<file path="src/rtl/load_store_unit_if.sv">
// rtl/load_store_unit_if.sv - pipeline request/response and word-memory bus of the load/store unit
//
// Purpose: groups the request handshake, the completion response and the
// word-memory strobes into one bundle.
// Modports:
//   slave  - load/store unit view: takes requests and memory read data,
//            drives req_ready, the response and the memory strobes.
//   master - pipeline/memory view: the mirror image of slave.
// Signals:
//   req_valid/req_ready/req_we/req_funct3/req_addr/req_wdata - request
//   resp_valid/resp_rdata/resp_fault                         - completion
//   mem_valid/mem_we/mem_addr/mem_wdata/mem_rdata            - word memory

interface load_store_unit_if #(
    parameter int XLEN = 32
);
    logic            req_valid;
    logic            req_ready;
    logic            req_we;
    logic [2:0]      req_funct3;
    logic [XLEN-1:0] req_addr;
    logic [XLEN-1:0] req_wdata;
    logic            resp_valid;
    logic [XLEN-1:0] resp_rdata;
    logic            resp_fault;
    logic            mem_valid;
    logic            mem_we;
    logic [XLEN-1:0] mem_addr;
    logic [XLEN-1:0] mem_wdata;
    logic [XLEN-1:0] mem_rdata;

    modport slave (
        input  req_valid, req_we, req_funct3, req_addr, req_wdata, mem_rdata,
        output req_ready, resp_valid, resp_rdata, resp_fault,
        output mem_valid, mem_we, mem_addr, mem_wdata
    );

    modport master (
        output req_valid, req_we, req_funct3, req_addr, req_wdata, mem_rdata,
        input  req_ready, resp_valid, resp_rdata, resp_fault,
        input  mem_valid, mem_we, mem_addr, mem_wdata
    );
endinterface

</file>
<file path="src/rtl/load_store_unit.sv">
// rtl/load_store_unit.sv - RV32I load/store unit in front of a word-wide memory
//
// Purpose: accepts one load or store at a time, performs it on a word memory
// (read-modify-write for byte/half stores) and reports completion with a
// one-cycle resp_valid pulse. Illegal funct3 codes fault without touching memory.
// Optional feature: define LSU_MISALIGN_TRAP_EN to fault misaligned half/word
// accesses; otherwise the low address bits below the access size are ignored.
// Ports:
//   clk - clock, rising edge
//   rst - synchronous active-low reset
//   bus - load_store_unit_if.slave (request, response and memory signals)

module load_store_unit #(
    parameter int XLEN = 32
) (
    input logic               clk,
    input logic               rst,
    load_store_unit_if.slave  bus
);
    typedef enum logic [2:0] {IDLE, LOAD, RMW_READ, WRITE, FAULT} state_t;

    state_t          state_q, state_d;
    logic            we_q, we_d;
    logic [2:0]      funct3_q, funct3_d;
    logic [XLEN-1:0] addr_q, addr_d;
    logic [XLEN-1:0] wdata_q, wdata_d;
    logic [XLEN-1:0] merge_q, merge_d;
    logic [XLEN-1:0] rdata_q, rdata_d;
    logic            resp_valid_q, resp_valid_d;
    logic            resp_fault_q, resp_fault_d;

    logic            req_illegal;
    logic            req_misaligned;
    logic [7:0]      byte_lane;
    logic [15:0]     half_lane;
    logic [XLEN-1:0] load_ext;
    logic [XLEN-1:0] store_word;
    logic            mem_valid_c, mem_we_c;
    logic [XLEN-1:0] mem_wdata_c;

    // Fault decode on the incoming request, evaluated at acceptance.
    always_comb begin
        if (bus.req_we) begin
            req_illegal = (bus.req_funct3 > 3'b010);
        end else begin
            req_illegal = (bus.req_funct3 == 3'b011) || (bus.req_funct3 == 3'b110) ||
                          (bus.req_funct3 == 3'b111);
        end
`ifdef LSU_MISALIGN_TRAP_EN
        req_misaligned = ((bus.req_funct3[1:0] == 2'b01) && bus.req_addr[0]) ||
                         ((bus.req_funct3[1:0] == 2'b10) && (bus.req_addr[1:0] != 2'b00));
`else
        req_misaligned = 1'b0;
`endif
    end

    // Lane selection: half lanes use only addr[1], so addr[0] is ignored for halves.
    assign byte_lane = bus.mem_rdata[{addr_q[1:0], 3'b000} +: 8];
    assign half_lane = bus.mem_rdata[{addr_q[1], 4'b0000} +: 16];

    // funct3[2] marks the unsigned variants (LBU/LHU).
    always_comb begin
        case (funct3_q[1:0])
            2'b00:   load_ext = {{(XLEN-8){~funct3_q[2] & byte_lane[7]}}, byte_lane};
            2'b01:   load_ext = {{(XLEN-16){~funct3_q[2] & half_lane[15]}}, half_lane};
            default: load_ext = bus.mem_rdata;
        endcase
    end

    // Store data: the merge register with the addressed lane overwritten, or the full word for SW.
    always_comb begin
        store_word = merge_q;
        case (funct3_q[1:0])
            2'b00:   store_word[{addr_q[1:0], 3'b000} +: 8] = wdata_q[7:0];
            2'b01:   store_word[{addr_q[1], 4'b0000} +: 16] = wdata_q[15:0];
            default: store_word = wdata_q;
        endcase
    end

    always_comb begin
        state_d      = state_q;
        we_d         = we_q;
        funct3_d     = funct3_q;
        addr_d       = addr_q;
        wdata_d      = wdata_q;
        merge_d      = merge_q;
        rdata_d      = rdata_q;
        resp_valid_d = 1'b0;
        resp_fault_d = 1'b0;
        mem_valid_c  = 1'b0;
        mem_we_c     = 1'b0;
        mem_wdata_c  = '0;
        case (state_q)
            IDLE: begin
                if (bus.req_valid) begin
                    we_d     = bus.req_we;
                    funct3_d = bus.req_funct3;
                    addr_d   = bus.req_addr;
                    wdata_d  = bus.req_wdata;
                    if (req_illegal || req_misaligned) begin
                        state_d = FAULT;
                    end else if (!bus.req_we) begin
                        state_d = LOAD;
                    end else if (bus.req_funct3[1:0] == 2'b10) begin
                        state_d = WRITE;
                    end else begin
                        state_d = RMW_READ;
                    end
                end
            end
            LOAD: begin
                mem_valid_c  = 1'b1;
                rdata_d      = we_q ? '0 : load_ext;
                resp_valid_d = 1'b1;
                state_d      = IDLE;
            end
            RMW_READ: begin
                mem_valid_c = 1'b1;
                merge_d     = bus.mem_rdata;
                state_d     = WRITE;
            end
            WRITE: begin
                mem_valid_c  = 1'b1;
                mem_we_c     = 1'b1;
                mem_wdata_c  = store_word;
                rdata_d      = '0;
                resp_valid_d = 1'b1;
                state_d      = IDLE;
            end
            FAULT: begin
                rdata_d      = '0;
                resp_valid_d = 1'b1;
                resp_fault_d = 1'b1;
                state_d      = IDLE;
            end
            default: state_d = IDLE;
        endcase
    end

    always_ff @(posedge clk) begin
        if (!rst) begin
            state_q      <= IDLE;
            we_q         <= 1'b0;
            funct3_q     <= 3'b000;
            addr_q       <= '0;
            wdata_q      <= '0;
            merge_q      <= '0;
            rdata_q      <= '0;
            resp_valid_q <= 1'b0;
            resp_fault_q <= 1'b0;
        end else begin
            state_q      <= state_d;
            we_q         <= we_d;
            funct3_q     <= funct3_d;
            addr_q       <= addr_d;
            wdata_q      <= wdata_d;
            merge_q      <= merge_d;
            rdata_q      <= rdata_d;
            resp_valid_q <= resp_valid_d;
            resp_fault_q <= resp_fault_d;
        end
    end

    assign bus.req_ready  = (state_q == IDLE);
    assign bus.resp_valid = resp_valid_q;
    assign bus.resp_rdata = rdata_q;
    assign bus.resp_fault = resp_fault_q;
    // Strobes are gated by reset combinationally so a reset in WRITE never reaches memory.
    assign bus.mem_valid  = rst & mem_valid_c;
    assign bus.mem_we     = rst & mem_we_c;
    assign bus.mem_addr   = {addr_q[XLEN-1:2], 2'b00};
    assign bus.mem_wdata  = mem_wdata_c;
endmodule

</file>
<file path="src/flat_wrapper.sv">
// flat-port wrapper written by rule: the top's interface ports become plain ports
module load_store_unit_flat 
#(
    parameter int XLEN = 32
)
  (clk, rst, bus_req_valid, bus_req_we, bus_req_funct3, bus_req_addr, bus_req_wdata, bus_mem_rdata, bus_req_ready, bus_resp_valid, bus_resp_rdata, bus_resp_fault, bus_mem_valid, bus_mem_we, bus_mem_addr, bus_mem_wdata);
  load_store_unit_if #(.XLEN(XLEN)) bus_i ();
  input logic clk;
  input logic rst;
  input wire logic [$bits(bus_i.req_valid)-1:0] bus_req_valid;
  input wire logic [$bits(bus_i.req_we)-1:0] bus_req_we;
  input wire logic [$bits(bus_i.req_funct3)-1:0] bus_req_funct3;
  input wire logic [$bits(bus_i.req_addr)-1:0] bus_req_addr;
  input wire logic [$bits(bus_i.req_wdata)-1:0] bus_req_wdata;
  input wire logic [$bits(bus_i.mem_rdata)-1:0] bus_mem_rdata;
  output wire logic [$bits(bus_i.req_ready)-1:0] bus_req_ready;
  output wire logic [$bits(bus_i.resp_valid)-1:0] bus_resp_valid;
  output wire logic [$bits(bus_i.resp_rdata)-1:0] bus_resp_rdata;
  output wire logic [$bits(bus_i.resp_fault)-1:0] bus_resp_fault;
  output wire logic [$bits(bus_i.mem_valid)-1:0] bus_mem_valid;
  output wire logic [$bits(bus_i.mem_we)-1:0] bus_mem_we;
  output wire logic [$bits(bus_i.mem_addr)-1:0] bus_mem_addr;
  output wire logic [$bits(bus_i.mem_wdata)-1:0] bus_mem_wdata;
  assign bus_i.req_valid = bus_req_valid;
  assign bus_i.req_we = bus_req_we;
  assign bus_i.req_funct3 = bus_req_funct3;
  assign bus_i.req_addr = bus_req_addr;
  assign bus_i.req_wdata = bus_req_wdata;
  assign bus_i.mem_rdata = bus_mem_rdata;
  assign bus_req_ready = bus_i.req_ready;
  assign bus_resp_valid = bus_i.resp_valid;
  assign bus_resp_rdata = bus_i.resp_rdata;
  assign bus_resp_fault = bus_i.resp_fault;
  assign bus_mem_valid = bus_i.mem_valid;
  assign bus_mem_we = bus_i.mem_we;
  assign bus_mem_addr = bus_i.mem_addr;
  assign bus_mem_wdata = bus_i.mem_wdata;
  load_store_unit #(.XLEN(XLEN)) u_core (.clk(clk), .rst(rst), .bus(bus_i));
endmodule
</file>
<file path="config.mk">
export PLATFORM = asap7
export DESIGN_NAME = load_store_unit_flat
export DESIGN_NICKNAME = d
export VERILOG_FILES = /design/src/rtl/load_store_unit_if.sv /design/src/rtl/load_store_unit.sv /design/src/flat_wrapper.sv
export SDC_FILE = /design/constraint.sdc
export NUM_CORES = 1
export LEC_CHECK = 0
export BUFFER_PORTS_ARGS = -buffer_cell BUFx2_ASAP7_75t_R
export CAP_MARGIN = 25
export CORE_ASPECT_RATIO = 1.5
export CORE_MARGIN = 0.5
export CORE_UTILIZATION = 55
export CORNER = WC
export CTS_BUF_LIST = BUFx16f_ASAP7_75t_R
export DETAILED_ROUTE_END_ITERATION = 16
export PLACE_DENSITY = 0.86
export RECOVER_POWER = 100
export SYNTH_ARGS = -nofsm -noshare
export SYNTH_HDL_FRONTEND = slang
export SYNTH_SLANG_ARGS = --single-unit
</file>
<file path="constraint.sdc">
# times in ps, capacitances in fF
create_clock -name clk -period 670 [get_ports clk]
set_clock_uncertainty 10 [all_clocks]
set_input_delay 67 -clock clk [delete_from_list [all_inputs] [get_ports clk]]
set_output_delay 67 -clock clk [all_outputs]
set_load 5 [all_outputs]
</file>
==> results of run 1 <==
cell type report:
type                            instances  area [sq um]
Inverter                               97         4.257
Fill cell                            1084         83.59
Tie cell                                2       0.08748
Clock buffer                           21         6.736
Sequential cell                       137         39.98
Clock inverter                         11        0.7290
Multi-Input combinational cell        483         51.63
Tap cell                              130         3.791
Timing Repair Buffer                  216         15.80
synthesized netlist by cell type (9+ instances only):
library cell  count
BUFx2           187
DFFHQNx1        137
OA211x2         135
INVx1            96
NAND2x1          79
AO21x1           66
BUFx3            40
OA21x2           32
OAI21x1          27
OAI22x1          25
AND2x2           24
NOR2x1           22
AO32x1           16
OR3x1            16
OA222x2          15
BUFx6f            9
through the flow:
stage | hold slack [ps] | instance area (sq um) | utilization, % | instances
final | 25.58 | 123.0 | 59.54 | 1097
after detailed placement | 85.00 | 115.7 | 56.02 | 1065
after global placement | 83.90 | 115.7 | 56.02 | 1065
after global routing | 20.77 | 123.0 | 59.54 | 1097
after floorplan | 93.51 | 115.7 | - | 964
after CTS | 20.92 | 123.2 | 59.63 | 1097
worst register-to-register path, stage by stage, from the launching register on:
cell and delay (ps):
DFFHQNx1 122, AND3x1 47, NAND2x1 168, BUFx2 168, NAND2x1 30, OA211x2 60
worst max path at each step:
stage,to,cells after the start,slack [ps],startpoint
2_1_floorplan,bus_mem_wdata[0],7,207,u_core.addr_q[0]
3_3_place_gp,bus_mem_wdata[30],6,146,u_core.funct3_q[1]
3_5_place_dp,bus_mem_wdata[29],6,137,u_core.funct3_q[1]
4_1_cts,bus_mem_wdata[30],6,48,u_core.funct3_q[1]
5_1_grt,bus_mem_wdata[0],7,17,u_core.funct3_q[1]
6_report,bus_mem_wdata[0],7,38,u_core.funct3_q[1]
logic make-up after synthesis:
group / count (synthesis) / synth area share (%)
buf+inv: 342 / 20.67
simple gates: 158 / 12.22
other cells: 1 / 0.03783
compound gates: 325 / 32.53
flops: 137 / 34.55
cells in the final DEF, fill, tap and decap left out:
cell type,synthesis,routed
AND2x2,24,25
AND2x4,2,1
AND3x1,6,6
AND4x1,5,5
AO21x1,66,66
AO222x2,7,7
AO32x1,16,16
AOI21x1,1,1
AOI221x1,1,1
BUFx16f,0,21
BUFx2,187,213
BUFx3,40,2
BUFx4,0,1
DFFHQNx1,137,136
DFFHQNx3,0,1
INVx1,96,97
INVx2,1,7
INVx3,0,3
INVx6,0,1
NAND2x1,79,80
NAND2x2,2,1
NOR2x1,22,22
OA211x2,135,135
OA21x2,32,32
OA222x2,15,15
OAI21x1,27,27
OAI22x1,25,25
OR2x2,2,2
OR3x1,16,16
TIELOx1,1,2
registers in the layout, indices dropped and copies added, names as in the netlist:
register	cells
u_core.funct3_q	3
u_core.wdata_q	32
u_core.bus.resp_fault	1
u_core.merge_q	32
u_core.addr_q	32
u_core.we_q	1
u_core.state_q	3
u_core.bus.resp_rdata	32
u_core.bus.resp_valid	1
per-layer routing:
metal / GRT usage, % / up-vias / part of all wire (%)
M7: 0 / - / 0
M6: 0 / 0 / 0.12
M5: 5.373 / 3 / 6.7
M4: 4.439 / 166 / 11
M3: 24.27 / 632 / 48
M2: 26.95 / 4338 / 35
M1: - / 3154 / -
power by group:
group	leakage, nW	total (mW)	internal [mW]	switching, mW
clock	158	0.260	0.171	0.0888
sequential	370	0.223	0.212	0.0106
combinational	1110	0.125	0.0573	0.0668
total	1640	0.608	0.440	0.166
==> results.toml, run 1 <==
[run_status]
status = "finished with violations"
violations = "max-slew violations"

[worst_hold_path]
hold-path-cell-count = 2
min_path_type = "in -> reg"
holdPathEnd = "u_core.addr_q[0]"
min-delay-start = "bus_req_addr[0]"

[synthesis]
avgSynthCellArea_sq_um = 0.1201
yosysSeqAreaShare_pct = 34.55
ys.flop_type = "DFFHQNx1"
netlist_area_sq_um = 115.6
ys_warn_count = 1
ys_async_sr_fraction_pct = 0
synth_top_area_share_pct = 34.55
synthDistinctLibCells = 28
synth-seq-cells = 137
yosys.area.top_type = "DFFHQNx1"
syn_inst = 963
yosys-top-cells-area = "DFFHQNx1 35%, OA211x2 14%, BUFx2 12%, NAND2x1 6.0%, AO21x1 5.0%"

[timing]
slew_headroom_pct = -30.60
worst_pin_slew_ps = 417.9
fin_tns_setup_ps = 0
setup_violations = 0
clock.fmax_mhz = 1583
hold_viol = 0
rsz0062_at_grt = "no"
setup_ws_ps = 38.10
min_period_ps = 631.9
slew_viol_final = 97
min_period_over_period_pct = 94.31

[placement]
hpwl_microns = 1784
pre_cts_slack_ps = 136.9
routabilityCongestion = 0.5669
portBuffers = 201

[worst_setup_path]
cp_data_arrival_time_ps = 555
worstRegToRegCells = 5
cpMostUsedCell = "BUFx2"
cp_slowest_stage_delay_ps = 146
r2r_end = "u_core.wdata_q[11]"
critPathKind = "reg -> out"
endpoint_kind = "primary output"
critPathMaxFanout = 17
crit_buf_inv = 2
path_delay_family = "flip-flops"
rrSetupSlack_ps = 52
critPathLaunchType = "flip-flop"
cp.required_ps = 593
slowest_stage = "DFFHQNx3"
cp_cell_sequence = "AND2x2 -> AND2x4 -> AO21x1 -> BUFx2 -> NAND2x1 -> OA211x2 -> BUFx2"
timing.rr.start = "u_core.state_q[2]"

[global_route]
grt_pass1_vias = 7546
grt_max_degree = 99
grt.total_usage_pct = 12.45
overflow = 0
grt_pass1_wl_microns = 3776

[power_and_ir_drop]
irDropWorstVdd_uv = 2096
power_leakage_nw = 1640
powerDensity_mw_per_mm2 = 4940
total_power_uw = 607.7

[clock_tree]
cts_resized = 0
clockRootBuffer = "BUFx16f"
cts-hold-fix-buffers = 0
clockBufferDepth = 2
cts_tree = "built"
clock-sinks = 137
clk_latency_ps = 82
htreeDepth = 4
cts_buffers = 17
cts_setup_buffers = 0
clkTransAtPathRegs_ps = 17

[die]
design.core.area_sq_um = 206.6
start_util_pct = 55.97
die_area_sq_um = 240.8
die_h_microns = 18.76
ios = 204
core.rowCount = 65
die_w_microns = 12.84

[detailed_routing]
ant_nets = 0
m2_length_microns = 861
via_count = 8293
wl_m3_microns = 1175
wl_per_cell_microns = 2.250
wl_microns = 2468
drt_iter0_drc = 249
drc_errors = 0
detail_route.first_pass.iterations = 4
vias_per_cell = 7.560
dr_wl_m4_microns = 263

[layout]
antenna_cells = 0
layout.nets = 1057
area_growth_pct = 6.380
layout-drive-gt1-share_pct = 48.29

[run]
maxCapViolations = 0
Note: power is estimated with default switching activity, not from simulation.
==> run 2, diff against run 1 <==
--- a/config.mk
+++ b/config.mk
@@ -11,3 +11,3 @@
 export CORE_MARGIN = 0.5
-export CORE_UTILIZATION = 55
+export CORE_UTILIZATION = 25
 export CORNER = WC
@@ -15,3 +15,3 @@
 export DETAILED_ROUTE_END_ITERATION = 16
-export PLACE_DENSITY = 0.86
+export PLACE_DENSITY = 0.49
 export RECOVER_POWER = 100
--- a/constraint.sdc
+++ b/constraint.sdc
@@ -5,2 +5,2 @@
 set_output_delay 67 -clock clk [all_outputs]
-set_load 5 [all_outputs]
+set_load 10 [all_outputs]
==> run 2 against run 1 <==
Effect of this change:
- the run still ends with max-slew violations unresolved
- non-clock buffer count stayed put
- total power is 3.1% lower
- maximum frequency is 0.65% higher
- clock power is 13% lower
- worst setup slack better by 4.1 ps
- cell count is 5.7% higher
- cell area is 0.66% higher
- flip-flop and latch count stayed put
- routed wire length is 31% higher
- largest power group unchanged
==> results.toml, run 2 (synthesis results as in run 1) <==
[run_status]
status = "finished with violations"
violations = "max-slew violations"

[layout]
layout.nets = 1057
area_growth_pct = 7.086
stdcell_count = 1160
final_common_cell = "BUFx2"
final_cell_mix = "213 x BUFx2, 136 x DFFHQNx1, 135 x OA211x2, 100 x INVx1, 80 x NAND2x1"
layout-drive-gt1-share_pct = 48.03
fin_util_pct = 27.02
antenna_cells = 0

[timing]
worst_pin_slew_ps = 348.0
slew_viol_final = 52
slew_headroom_pct = -8.757
fin_tns_setup_ps = 0
hold_ws_ps = 24.80
hold_viol = 0
min_period_over_period_pct = 93.70
min_period_ps = 627.8
rsz0062_at_grt = "no"
clock.fmax_mhz = 1593
setup_violations = 0

[power_and_ir_drop]
p_clk_share_pct = 38.5
power_leakage_nw = 1616
intPower_uw = 408.7
switching_share_pct = 30.29
irDropWorstVdd_uv = 2065
powerDensity_mw_per_mm2 = 4753
comb_power_share_pct = 23.6
p_sw_uw = 178.3
seq_power_share_pct = 37.9

[detailed_routing]
detail_route.first_pass.iterations = 4
drt_iter0_drc = 174
wl_per_cell_microns = 2.787
via_count = 8344
vias_per_cell = 7.193
drc_errors = 0
ant_nets = 0
wl_microns = 3233

[placement]
portBuffers = 201
place_inst = 1129
routabilityCongestion = 0.5757
hpwl_microns = 2395

[global_route]
grt_max_degree = 89
grt_pass1_wl_microns = 4646
grt.total_usage_pct = 7.666
overflow = 0
grt_pass1_vias = 7653

[die]
die_w_microns = 18.56
die_area_sq_um = 507.4
ios = 204
core.rowCount = 97
die_h_microns = 27.34
design.core.area_sq_um = 458.2
start_util_pct = 25.24

[clock_tree]
clockBufferDepth = 2
clkTransAtPathRegs_ps = 16
cts-hold-fix-buffers = 0
cts_tree = "built"
clockRootBuffer = "BUFx16f"
clock-sinks = 137
clk_latency_ps = 83
cts_buffers = 17
htreeDepth = 4

[worst_setup_path]
critPathKind = "reg -> out"
worstSetupStartpoint = "u_core.funct3_q[1]"
cp_data_arrival_time_ps = 551
critPathMaxFanout = 13
critPathLaunchType = "flip-flop"
endpoint_kind = "primary output"
timing.rr.start = "u_core.state_q[2]"
cp.required_ps = 593

[worst_hold_path]
min_path_type = "in -> reg"
min-delay-start = "bus_req_addr[21]"

[run]
maxCapViolations = 0
## run 2: final timing paths
path	cells after the start	slack [ps]	endpoint
worst max-delay path	5	42	bus_mem_wdata[31]
worst min-delay path	2	25	u_core.addr_q[21]
worst max register to register	4	62	u_core.merge_q[25]
worst min register to register	2	85	u_core.bus.resp_rdata[8]
## run 2: final cells by class
cell class,count,area (sq um)
sequential,137,39.98
clock buffer,17,5.453
tie,2,0.08748
tap,194,5.657
multi-input combinational,483,51.70
inverter,97,4.257
clock inverter,14,0.8602
timing repair buffer,216,15.83
fill,2127,334.4
## run 2: what timing repair did
item                                    4_1_cts  5_1_grt
setup buffers                                 0        0
resized for setup                             0        1
endpoints found under the setup margin        0        8
## run 2: critical path, stage by stage, from the launching register on
cell,delay [ps]
DFFHQNx3,138
BUFx2,87
NAND2x1,103
OAI22x1,36
OA21x2,45
BUFx2,55
## run 2: power groups by stage
stage	logic [mW]	registers (mW)	clock network, mW
finish	0.139	0.223	0.227
global route	0.145	0.223	0.239
CTS	0.140	0.223	0.232
detailed placement	0.140	0.228	0
global placement	0.139	0.228	0
floorplan	0.135	0.224	0
## run 2: metal layers
layer | track usage [%] | up-vias | routed length [microns]
M7 | 0 | - | 0
M3 | 14.88 | 482 | 1507
M5 | 2.910 | 2 | 160
M2 | 17.53 | 4572 | 1339
M6 | 0 | 0 | 0
M1 | - | 3153 | -
M4 | 2.239 | 135 | 226
## run 2: stage by stage
step	setup slack (ps)	power [mW]	cell area, sq um
after floorplan	180.8	0.3596	115.7
after global routing	20.63	0.6076	123.8
after CTS	4.832	0.5950	124.1
after detailed placement	96.46	0.3672	117.8
final	42.20	0.5886	123.8
after global placement	104.8	0.3672	117.8
